$ cat src/rtl/gencon.sv
`default_nettype none
// ============================================================================
//  Module   : gencon
//  Purpose  : Keypad calculator controller and datapath. Two signed decimal
//             operands are entered digit by digit, combined with add,
//             subtract or multiply, and the result is shown in
//             sign-magnitude form.
//  Revision : 1.0  initial release
// ============================================================================
module gencon (
    input  logic        clk,
    input  logic        nRST,
    input  logic [3:0]  keypad_input,
    input  logic        read_input,
    input  logic [2:0]  operator_input,
    input  logic        equal_input,
    output logic        complete,
    output logic [15:0] display_output,
    output logic [2:0]  tb_current_state
);

    // FSM state codes
    localparam logic [2:0] c_ENTER_A    = 3'd0;
    localparam logic [2:0] c_OP_LATCHED = 3'd1;
    localparam logic [2:0] c_DIGIT      = 3'd2;
    localparam logic [2:0] c_ENTER_B    = 3'd3;
    localparam logic [2:0] c_COMPUTE    = 3'd4;
    localparam logic [2:0] c_DONE       = 3'd5;

    // Operator codes
    localparam logic [2:0] c_OP_NEG = 3'b001;
    localparam logic [2:0] c_OP_ADD = 3'b010;
    localparam logic [2:0] c_OP_SUB = 3'b011;
    localparam logic [2:0] c_OP_MUL = 3'b100;

    localparam logic [14:0] c_MAG_MAX  = 15'h7FFF;
    localparam logic [18:0] c_MAG_LIM  = 19'd32767;
    localparam logic [31:0] c_RES_LIM  = 32'd32767;
    localparam logic [3:0]  c_MUL_LAST = 4'd14;

    // ------------------------------------------------------------------
    // Registered state
    // ------------------------------------------------------------------
    logic [2:0]  r_state;
    logic [14:0] r_mag_a;
    logic [14:0] r_mag_b;
    logic        r_sign_a;
    logic        r_sign_b;
    logic [2:0]  r_op;
    logic        r_in_b;       // set once the operator is latched: B is the live operand
    logic        r_read_prev;
    logic        r_oper_prev;  // operator_input was nonzero last cycle
    logic        r_complete;
    logic [15:0] r_result;     // formatted sign-magnitude result
    logic [31:0] r_acc;        // multiply magnitude accumulator
    logic [3:0]  r_cnt;        // multiply bit index into mag_b

    // ------------------------------------------------------------------
    // Input qualification
    // ------------------------------------------------------------------
    logic w_digit_edge;
    logic w_sign_edge;
    logic w_op_valid;
    logic w_is_b_entry;

    assign w_digit_edge = read_input & ~r_read_prev & (keypad_input <= 4'd9);
    assign w_sign_edge  = (operator_input == c_OP_NEG) & ~r_oper_prev;
    assign w_op_valid   = (operator_input == c_OP_ADD) |
                          (operator_input == c_OP_SUB) |
                          (operator_input == c_OP_MUL);
    assign w_is_b_entry = (r_state == c_ENTER_B);

    // ------------------------------------------------------------------
    // Digit accumulation: mag*10 + digit, saturated to 15 bits
    // ------------------------------------------------------------------
    logic [14:0] w_cur_mag;
    logic [18:0] w_mag_ext;
    logic [18:0] w_mag_calc;
    logic [14:0] w_mag_sat;

    assign w_cur_mag  = w_is_b_entry ? r_mag_b : r_mag_a;
    assign w_mag_ext  = {4'd0, w_cur_mag};
    assign w_mag_calc = (w_mag_ext << 3) + (w_mag_ext << 1) + {15'd0, keypad_input};
    assign w_mag_sat  = (w_mag_calc > c_MAG_LIM) ? c_MAG_MAX : w_mag_calc[14:0];

    // ------------------------------------------------------------------
    // Arithmetic in 32-bit two's complement
    // ------------------------------------------------------------------
    logic [31:0] w_a_abs;
    logic [31:0] w_b_abs;
    logic [31:0] w_a_tc;
    logic [31:0] w_b_tc;
    logic [31:0] w_addsub;
    logic [31:0] w_pp;
    logic [31:0] w_acc_next;
    logic [31:0] w_mul_tc;
    logic [31:0] w_raw;

    assign w_a_abs  = {17'd0, r_mag_a};
    assign w_b_abs  = {17'd0, r_mag_b};
    assign w_a_tc   = r_sign_a ? (32'd0 - w_a_abs) : w_a_abs;
    assign w_b_tc   = r_sign_b ? (32'd0 - w_b_abs) : w_b_abs;
    assign w_addsub = (r_op == c_OP_SUB) ? (w_a_tc - w_b_tc) : (w_a_tc + w_b_tc);

    // One partial product per cycle; the sign is applied only to the final sum
    assign w_pp       = r_mag_b[r_cnt] ? (w_a_abs << r_cnt) : 32'd0;
    assign w_acc_next = r_acc + w_pp;
    assign w_mul_tc   = (r_sign_a ^ r_sign_b) ? (32'd0 - w_acc_next) : w_acc_next;

    assign w_raw = (r_op == c_OP_MUL) ? w_mul_tc : w_addsub;

    // ------------------------------------------------------------------
    // Result formatting: clamp to +/-32767, sign-magnitude, zero is +0
    // ------------------------------------------------------------------
    logic        w_raw_neg;
    logic [31:0] w_raw_abs;
    logic [15:0] w_fmt;

    assign w_raw_neg = w_raw[31];
    assign w_raw_abs = w_raw_neg ? (32'd0 - w_raw) : w_raw;
    assign w_fmt     = (w_raw_abs > c_RES_LIM) ? {w_raw_neg, c_MAG_MAX}
                                               : {w_raw_neg, w_raw_abs[14:0]};

    // Edge-detect history for the digit strobe and operator keys
    always_ff @(posedge clk) begin
        if (nRST) begin
            r_read_prev <= 1'b0;
            r_oper_prev <= 1'b0;
        end else begin
            r_read_prev <= read_input;
            r_oper_prev <= (operator_input != 3'd0);
        end
    end

    // Main controller: operand entry, operator latch, compute and completion
    always_ff @(posedge clk) begin
        if (nRST) begin
            r_state    <= c_ENTER_A;
            r_mag_a    <= 15'd0;
            r_mag_b    <= 15'd0;
            r_sign_a   <= 1'b0;
            r_sign_b   <= 1'b0;
            r_op       <= 3'd0;
            r_in_b     <= 1'b0;
            r_complete <= 1'b0;
            r_result   <= 16'd0;
            r_acc      <= 32'd0;
            r_cnt      <= 4'd0;
        end else begin
            case (r_state)
                c_ENTER_A, c_ENTER_B: begin
                    if (w_digit_edge) begin
                        if (w_is_b_entry) begin
                            r_mag_b <= w_mag_sat;
                        end else begin
                            r_mag_a <= w_mag_sat;
                        end
                        r_complete <= 1'b0;
                        r_state    <= c_DIGIT;
                    end else if (w_sign_edge) begin
                        if (w_is_b_entry) begin
                            r_sign_b <= ~r_sign_b;
                        end else begin
                            r_sign_a <= ~r_sign_a;
                        end
                        r_complete <= 1'b0;
                    end else if (!w_is_b_entry && w_op_valid) begin
                        r_op     <= operator_input;
                        r_mag_b  <= 15'd0;
                        r_sign_b <= 1'b0;
                        r_in_b   <= 1'b1;
                        r_state  <= c_OP_LATCHED;
                    end else if (w_is_b_entry && equal_input) begin
                        r_acc   <= 32'd0;
                        r_cnt   <= 4'd0;
                        r_state <= c_COMPUTE;
                    end
                end

                c_OP_LATCHED: begin
                    r_state <= c_ENTER_B;
                end

                c_DIGIT: begin
                    r_state <= r_in_b ? c_ENTER_B : c_ENTER_A;
                end

                c_COMPUTE: begin
                    if ((r_op == c_OP_MUL) && (r_cnt != c_MUL_LAST)) begin
                        r_acc <= w_acc_next;
                        r_cnt <= r_cnt + 4'd1;
                    end else begin
                        r_result   <= w_fmt;
                        r_complete <= 1'b1;
                        r_state    <= c_DONE;
                    end
                end

                c_DONE: begin
                    r_mag_a  <= 15'd0;
                    r_mag_b  <= 15'd0;
                    r_sign_a <= 1'b0;
                    r_sign_b <= 1'b0;
                    r_op     <= 3'd0;
                    r_in_b   <= 1'b0;
                    r_acc    <= 32'd0;
                    r_cnt    <= 4'd0;
                    r_state  <= c_ENTER_A;
                end

                default: begin
                    r_state <= c_ENTER_A;
                end
            endcase
        end
    end

    // A held result takes precedence; otherwise show the operand being entered
    assign display_output   = r_complete ? r_result
                                         : (r_in_b ? {r_sign_b, r_mag_b} : {r_sign_a, r_mag_a});
    assign complete         = r_complete;
    assign tb_current_state = r_state;

endmodule
`default_nettype wire

$ cat config.mk
export PLATFORM = asap7
export DESIGN_NAME = gencon
export DESIGN_NICKNAME = d
export VERILOG_FILES = /design/src/rtl/gencon.sv
export SDC_FILE = /design/constraint.sdc
export NUM_CORES = 1
export LEC_CHECK = 0
export BUFFER_PORTS_ARGS = -buffer_cell BUFx4_ASAP7_75t_R
export CAP_MARGIN = 40
export CORE_MARGIN = 3
export CORE_UTILIZATION = 30
export CORNER = BC
export CTS_BUF_LIST = BUFx8_ASAP7_75t_R
export CTS_CLUSTER_DIAMETER = 15
export DETAILED_ROUTE_END_ITERATION = 6
export PLACE_DENSITY = 0.54
export SLEW_MARGIN = 20
export SYNTH_ARGS = -nofsm -noshare
export SYNTH_HDL_FRONTEND = slang
export SYNTH_SLANG_ARGS = --single-unit
$ cat constraint.sdc
# times in ps, capacitances in fF
create_clock -name clk -period 600 [get_ports clk]
set_clock_uncertainty 15 [all_clocks]
set_input_delay 90 -clock clk [delete_from_list [all_inputs] [get_ports clk]]
set_output_delay 90 -clock clk [all_outputs]
set_load 2 [all_outputs]
==> out/qor.yml, run 1 <==
clock_latency_ps: 52
p_leak_nw: 245
cts_made_buffers: 9
routabilityCongestion: 0.626
crit_buf_inv: 6
synthCells: 1986
netlist_area_um2: 235
grt_max_degree: 42
rsz0062_at_grt: "true"
synth-main-ff-cell: "DFFHQNx1"
wl_per_cell_um: 2.76
synth-seq-area-share_pct: 11.7
highest_layer: "M5"
cpPeakStageDelay_ps: 45
synth_comb_area_leader: "compound AO/OA/AOI/OAI gates"
cts_max_path_buffers: 2
ys_types: 51
row_count: 102
htree_levels: 3
grt_overflow: 0
outcome: "complete, but fails checks"
drt-m2-wl_um: 2890
hold_violations: 0
dieHeight_um: 34.0
p_sw_mw: 1.95
r2r_start: "r_cnt[1]"
cts_root_buf: "BUFx8"
fin_crit_sh_pct: 108
synth-simple-area-share_pct: 28.5
worstMarginPinSlew_ps: 129
path_clk_slew_ps: 16
cap_violations: 0
swShare_pct: 41.3
path_delay_family: "compound AO/OA/AOI/OAI gates"
wl_m4_um: 623
internal-power_mw: 2.77
grt_pass1_vias: 19400
arrival_ps: 673
fin_setup_tns_ps: -672
crit_top_cell: "BUFx6f"
period_needed_ps: 647
die_w_um: 34.0
synthesis.nets: 2004
synth-compound-area-share_pct: 40.1
n_fill_cell: 3787
synth_xor_area_share_pct: 11.0
pwr-share-clk_pct: 4.1
drcViolationCount: 0
syn_to_final_growth_pct: 23.6
violations: "negative setup slack"
cp_slowest_cell: "DFFHQNx2"
hold_buffers: 0
fin_util_pct: 37.8
grt_first_pass_wirelength_um: 11100
core_um2: 770
hpwl_um: 6340
final_cell_mix: "497 x BUFx3, 180 x AND2x2, 142 x NAND2x1"
drtPass1Iterations: 4
io_buffers: 30
slew_headroom_pct: 59.8
critical_path_class: "reg -> reg"
floorplan.initialDensity_pct: 30.5
ios: 31
drive_above_1_share_pct: 53.3
antenna_cells: 0
synth_top_area_share_pct: 11.7
hold_class: "reg -> reg"
multi_input_area_um2: 193
slew_violations: 0
critPathRequiredTime_ps: 626
synth.ff_latch_count: 94
ys_warn_count: 1
crit_start: "r_cnt[1]"
cts.sinks: 94
power_mw: 4.71
fmax_ghz: 1.55
yosys.area.top_type: "DFFHQNx1"
min_from: "r_result[11]"
wirelength_um: 7500
finalSetupViolCount: 15
p_per_area_mw_per_mm2: 16200
regArea_um2: 27.4
synth.area.top_cells: "DFFHQNx1 12%, XNOR2x2 8.5%, AND2x2 6.8%"
start_kind: "flop"
seq_power_share_pct: 7.3
postSynthAreaPerCell_um2: 0.118
nets: 2472
mostFrequentLayoutCell: "BUFx3"
preCtsSetupSlack_ps: -46.5
track_usage_pct: 7.58
ir_drop_mv: 11.2
vias: 21700
setup_slack_ps: -46.7
cts_tree: "done"
dieArea_mm2: 0.00116
ant_nets: 0
synth_fa_ha_area_share_pct: 2.00
async_reset_ff_share_pct: 0
path_max_fanout: 21
post_drt_via_cell_ratio: 8.01
combinationalPowerShare_pct: 88.6
endpoint_kind: "flop"
initialDrtViolationCount: 471
wl_m3_um: 3860
## cell families after synthesis
group / count (synthesis)
and+or+nand+nor: 713
AOI/OAI and AO/OA: 734
xor gates and xnor gates: 162
buffers and inverters: 251
DFF: 94
adders and majority gates: 32
## cell type report
cell class | count | area share, %
well taps | 256 | 2.57
clock inverters | 7 | 0.486
flip-flops and latches | 94 | 9.43
clock buffers | 9 | 0.541
multi-input cells | 1641 | 66.4
inverters | 130 | 1.98
repair buffers | 578 | 18.6
## state kept, by name, indices dropped and copies added, names as in the netlist, 3 cells and up
register,cells
r_mag_a,15
r_result,16
r_acc,32
tb_current_state,3
r_cnt,4
r_op,3
r_mag_b,15
## synthesized netlist by cell type (2+ instances only)
library cell / number
AND2x2: 184
AND3x1: 76
AND4x1: 44
AND5x1: 16
AND5x2: 2
AO211x2: 25
AO21x1: 144
AO221x1: 30
AO222x2: 4
AO22x1: 73
AO31x2: 17
AO32x1: 33
AO33x2: 2
AOI211x1: 23
AOI21x1: 52
AOI221x1: 25
AOI22x1: 27
BUFx2: 94
BUFx3: 13
BUFx4f: 5
BUFx6f: 9
DFFHQNx1: 94
FAx1: 7
INVx1: 127
INVx2: 2
MAJx2: 25
NAND2x1: 144
NAND3x1: 17
NOR2x1: 61
NOR3x1: 15
OA211x2: 73
OA21x2: 111
OA222x2: 4
OA22x2: 5
OA31x2: 21
OA33x2: 5
OAI21x1: 42
OAI22x1: 17
OR2x2: 44
OR3x1: 72
OR4x1: 23
OR5x1: 11
XNOR2x2: 124
XOR2x2: 37
## power groups by stage
stage | sequential (mW) | combinational [mW] | clock [mW]
after floorplan | 0.334 | 3.03 | 0
after global placement | 0.360 | 4.10 | 0
after detailed placement | 0.353 | 4.13 | 0
after CTS | 0.344 | 4.16 | 0.195
after global routing | 0.346 | 4.34 | 0.203
final | 0.344 | 4.18 | 0.192
## metal layers
layer | up-vias | track usage (%)
M1 | 8294 | -
M2 | 12300 | 16.8
M3 | 1103 | 16.6
M4 | 81 | 1.85
M5 | 0 | 1.06
M6 | 0 | 0
M7 | - | 0
## worst reg2reg max path, stage by stage, from the launching register on
cell and delay (ps):
DFFHQNx2 45, BUFx6f 17, BUFx6f 16, BUFx3 31, NAND2x1 10, OA21x2 23, AOI22x1 15, BUFx6f 16
AO32x1 23, OR3x1 22, AO222x2 37, AO22x1 31, AOI21x1 26, AND5x1 38, NOR3x1 20, AO21x1 21
OR5x1 39, AO211x2 25, NAND3x1 20, BUFx3 20, AO31x2 20, OA21x2 17, XOR2x2 24, AND5x2 33
BUFx6f 19, AOI221x1 15
## metrics by stage
step | cells | hold slack [ps] | instance area [um2]
2_1_floorplan | 1986 | 25.6 | 236
3_3_place_gp | 2689 | 27.5 | 286
3_5_place_dp | 2690 | 27.2 | 286
4_1_cts | 2714 | 27.9 | 290
5_1_grt | 2715 | 28.7 | 291
6_report | 2715 | 27.7 | 291
## timing repair
item                       4_1_cts  5_1_grt
hold endpoints to repair         0        0
setup buffers                    7        1
setup endpoints to repair       15       45
gates resized for setup         14        7
pin swaps                       16       10
cloned                           1        0
## final timing paths
path | endpoint | depth (start not counted) | slack (ps)
max | r_result[10] | 25 | -47
min | r_result[11] | 1 | 28
max reg2reg | r_result[10] | 25 | -47
min reg2reg | r_result[11] | 1 | 28
Power figures use the tool's default switching activity.
==> run 2, diff against run 1 <==
--- a/config.mk
+++ b/config.mk
@@ -7,13 +7,15 @@
 export LEC_CHECK = 0
 export BUFFER_PORTS_ARGS = -buffer_cell BUFx4_ASAP7_75t_R
 export CAP_MARGIN = 40
+export CELL_PAD_IN_SITES_DETAIL_PLACEMENT = 1
+export CELL_PAD_IN_SITES_GLOBAL_PLACEMENT = 2
 export CORE_MARGIN = 3
 export CORE_UTILIZATION = 30
 export CORNER = BC
 export CTS_BUF_LIST = BUFx8_ASAP7_75t_R
 export CTS_CLUSTER_DIAMETER = 15
 export DETAILED_ROUTE_END_ITERATION = 6
-export PLACE_DENSITY = 0.54
+export PLACE_DENSITY = 0.71
 export SLEW_MARGIN = 20
 export SYNTH_ARGS = -nofsm -noshare
 export SYNTH_HDL_FRONTEND = slang
==> out/qor.yml, run 2 (same netlist as run 1, synthesis figures left out) <==
outcome: "complete, but fails checks"
violations: "negative setup slack"
arrival_ps: 669  # -4 ps
wl_per_cell_um: 2.93  # +6.0%
preCtsSetupSlack_ps: -57.9  # -11.4 ps
cp_slowest_cell: "DFFHQNx2"
hold_violations: 0  # unchanged
endpoint_kind: "flop"
drive_above_1_share_pct: 54.4  # +1.1 points
setup_slack_ps: -42.6  # +4.06 ps
largest_register_ff_count: 32  # unchanged
post_drt_via_cell_ratio: 7.92  # -1.1%
critPathRequiredTime_ps: 627  # about the same
dieHeight_um: 34.0  # unchanged
ant_nets: 0  # unchanged
path_max_fanout: 18  # -14%
crit_top_cell: "OR5x1"
cts_made_buffers: 9  # unchanged
r2r_setup_slack_ps: -43  # +4 ps
finalSetupViolCount: 15  # unchanged
critical_path_class: "reg -> reg"
row_count: 102  # unchanged
combinationalPowerShare_pct: 88.7  # about the same
htree_levels: 3  # unchanged
drcViolationCount: 0  # unchanged
antenna_cells: 0  # unchanged
wirelength_um: 8100  # +8.1%
r2r_cells: 25  # unchanged
rsz0062_at_grt: "true"
fmax_ghz: 1.56  # +0.63%
worstMarginPinSlew_ps: 147  # +18.3 ps
die_w_um: 34.0  # unchanged
seq_power_share_pct: 7.1  # -0.2 points
routabilityCongestion: 0.624  # -0.34%
top_regs: "r_acc: 32 flops, r_result: 16 flops"
period_needed_ps: 643  # -4.06 ps
endpoint: "r_result[2]"
dieArea_mm2: 0.00116  # unchanged
drtPass1Iterations: 5  # +1
grt_max_degree: 39  # -7.1%
nets: 2526  # +2.2%
path_clk_slew_ps: 18  # +2 ps
mostFrequentLayoutCell: "BUFx3"
swShare_pct: 41.8  # +0.53 points
grt_first_pass_wirelength_um: 11800  # +7.2%
start_kind: "flop"
r2r_end: "r_result[2]"
final_cell_mix: "558 x BUFx3, 179 x AND2x2, 141 x NAND2x1"
hpwl_um: 6810  # +7.4%
cts_tree: "done"
ir_drop_mv: 8.56  # -24%
clock_latency_ps: 49  # -3 ps
final_area_um2: 295  # +1.4%
r2r_start: "r_cnt[1]"
floorplan.initialDensity_pct: 30.5  # unchanged
core_um2: 770  # unchanged
cts_root_buf: "BUFx8"
grt_pass1_vias: 20500  # +5.3%
slew_headroom_pct: 54.1  # -5.7 points
cts.sinks: 94  # unchanged
p_leak_nw: 251  # +2.4%
dpl_cell_area_um2: 288  # +0.65%
track_usage_pct: 8.14  # +0.56 points
crit_start: "r_cnt[1]"
timing.hold.ws_ps: 27.7  # +0.0359 ps
syn_to_final_growth_pct: 25.4
cpPeakStageDelay_ps: 48  # +3 ps
initialDrtViolationCount: 383  # -19%
ios: 31  # unchanged
internal-power_mw: 2.77  # about the same
fin_crit_sh_pct: 107  # -0.68 points
hold_class: "reg -> reg"
largest_register: "r_acc"
vias: 21900  # +0.92%
p_per_area_mw_per_mm2: 16100  # -0.45%
cts_max_path_buffers: 2  # unchanged
cap_violations: 0  # unchanged
io_buffers: 30  # unchanged
pwr-share-clk_pct: 4.1  # about the same
grt_overflow: 0  # unchanged
p_sw_mw: 1.99  # +2.3%
slew_violations: 0  # unchanged
==> run 2: power by group through the flow <==
stage,Combinational [mW],Clock (mW),Sequential [mW]
final,4.22,0.197,0.340
after global routing,4.37,0.207,0.343
after CTS,4.16,0.199,0.341
after detailed placement,4.11,0,0.350
after global placement,4.05,0,0.360
after floorplan,3.03,0,0.334
==> run 2: layout make-up <==
type | count | area, um2
clock buffer | 9 | 1.57
clock inverter | 7 | 1.06
fill | 4847 | 475
inverter | 130 | 5.77
multi-input combinational | 1642 | 194
sequential | 94 | 27.4
tap | 256 | 7.46
timing repair buffer | 631 | 58.2
==> run 2: timing repair <==
item                                   4_1_cts  5_1_grt
cloned                                       2        1
setup buffers                               17       14
setup endpoints to repair                   15       45
gates resized for setup                     16       14
pin swaps                                   12       16
hold buffers                                 0        0
endpoints found under the hold margin        0        0
==> run 2: worst min path at each step <==
stage           startpoint     endpoint  slack, ps  depth (start not counted)
2_1_floorplan  r_result[0]  r_result[0]         26                          1
3_3_place_gp   r_result[6]  r_result[6]         27                          1
3_5_place_dp   r_result[6]  r_result[6]         27                          1
4_1_cts        r_result[8]  r_result[8]         28                          1
5_1_grt        r_result[9]  r_result[9]         29                          1
6_report       r_result[8]  r_result[8]         28                          1
==> run 2: routing by layer <==
layer / routed length (um) / track usage, % / share of wire (%) / vias up
M5: 130 / 1.20 / 1.6 / 0
M6: 0 / 0 / 0 / 0
M1: - / - / - / 8406
M2: 3150 / 17.9 / 39 / 12500
M7: 0 / 0 / 0 / -
M3: 4210 / 18.0 / 52 / 945
M4: 611 / 1.80 / 7.5 / 76
==> run 2: per-stage QoR <==
stage          utilization, %  TNS (ps)  cells  power (mW)
6_report                 38.3      -610   2769        4.76
3_3_place_gp             37.4      -761   2717        4.41
5_1_grt                  38.3      -840   2769        4.92
4_1_cts                  38.1      -532   2754        4.70
2_1_floorplan               -      -841   1986        3.36
3_5_place_dp             37.4      -854   2719        4.46
==> run 2: worst max-delay path: cells and delay by family, from the launching register on <==
| kind | cells | cell delay (ps) |
|---|---|---|
| buffers and inverters | 5 | 91 |
| xor gates and xnor gates | 1 | 27 |
| and+or+nand+nor | 9 | 239 |
| AOI/OAI and AO/OA | 10 | 206 |
| DFF | 1 | 48 |
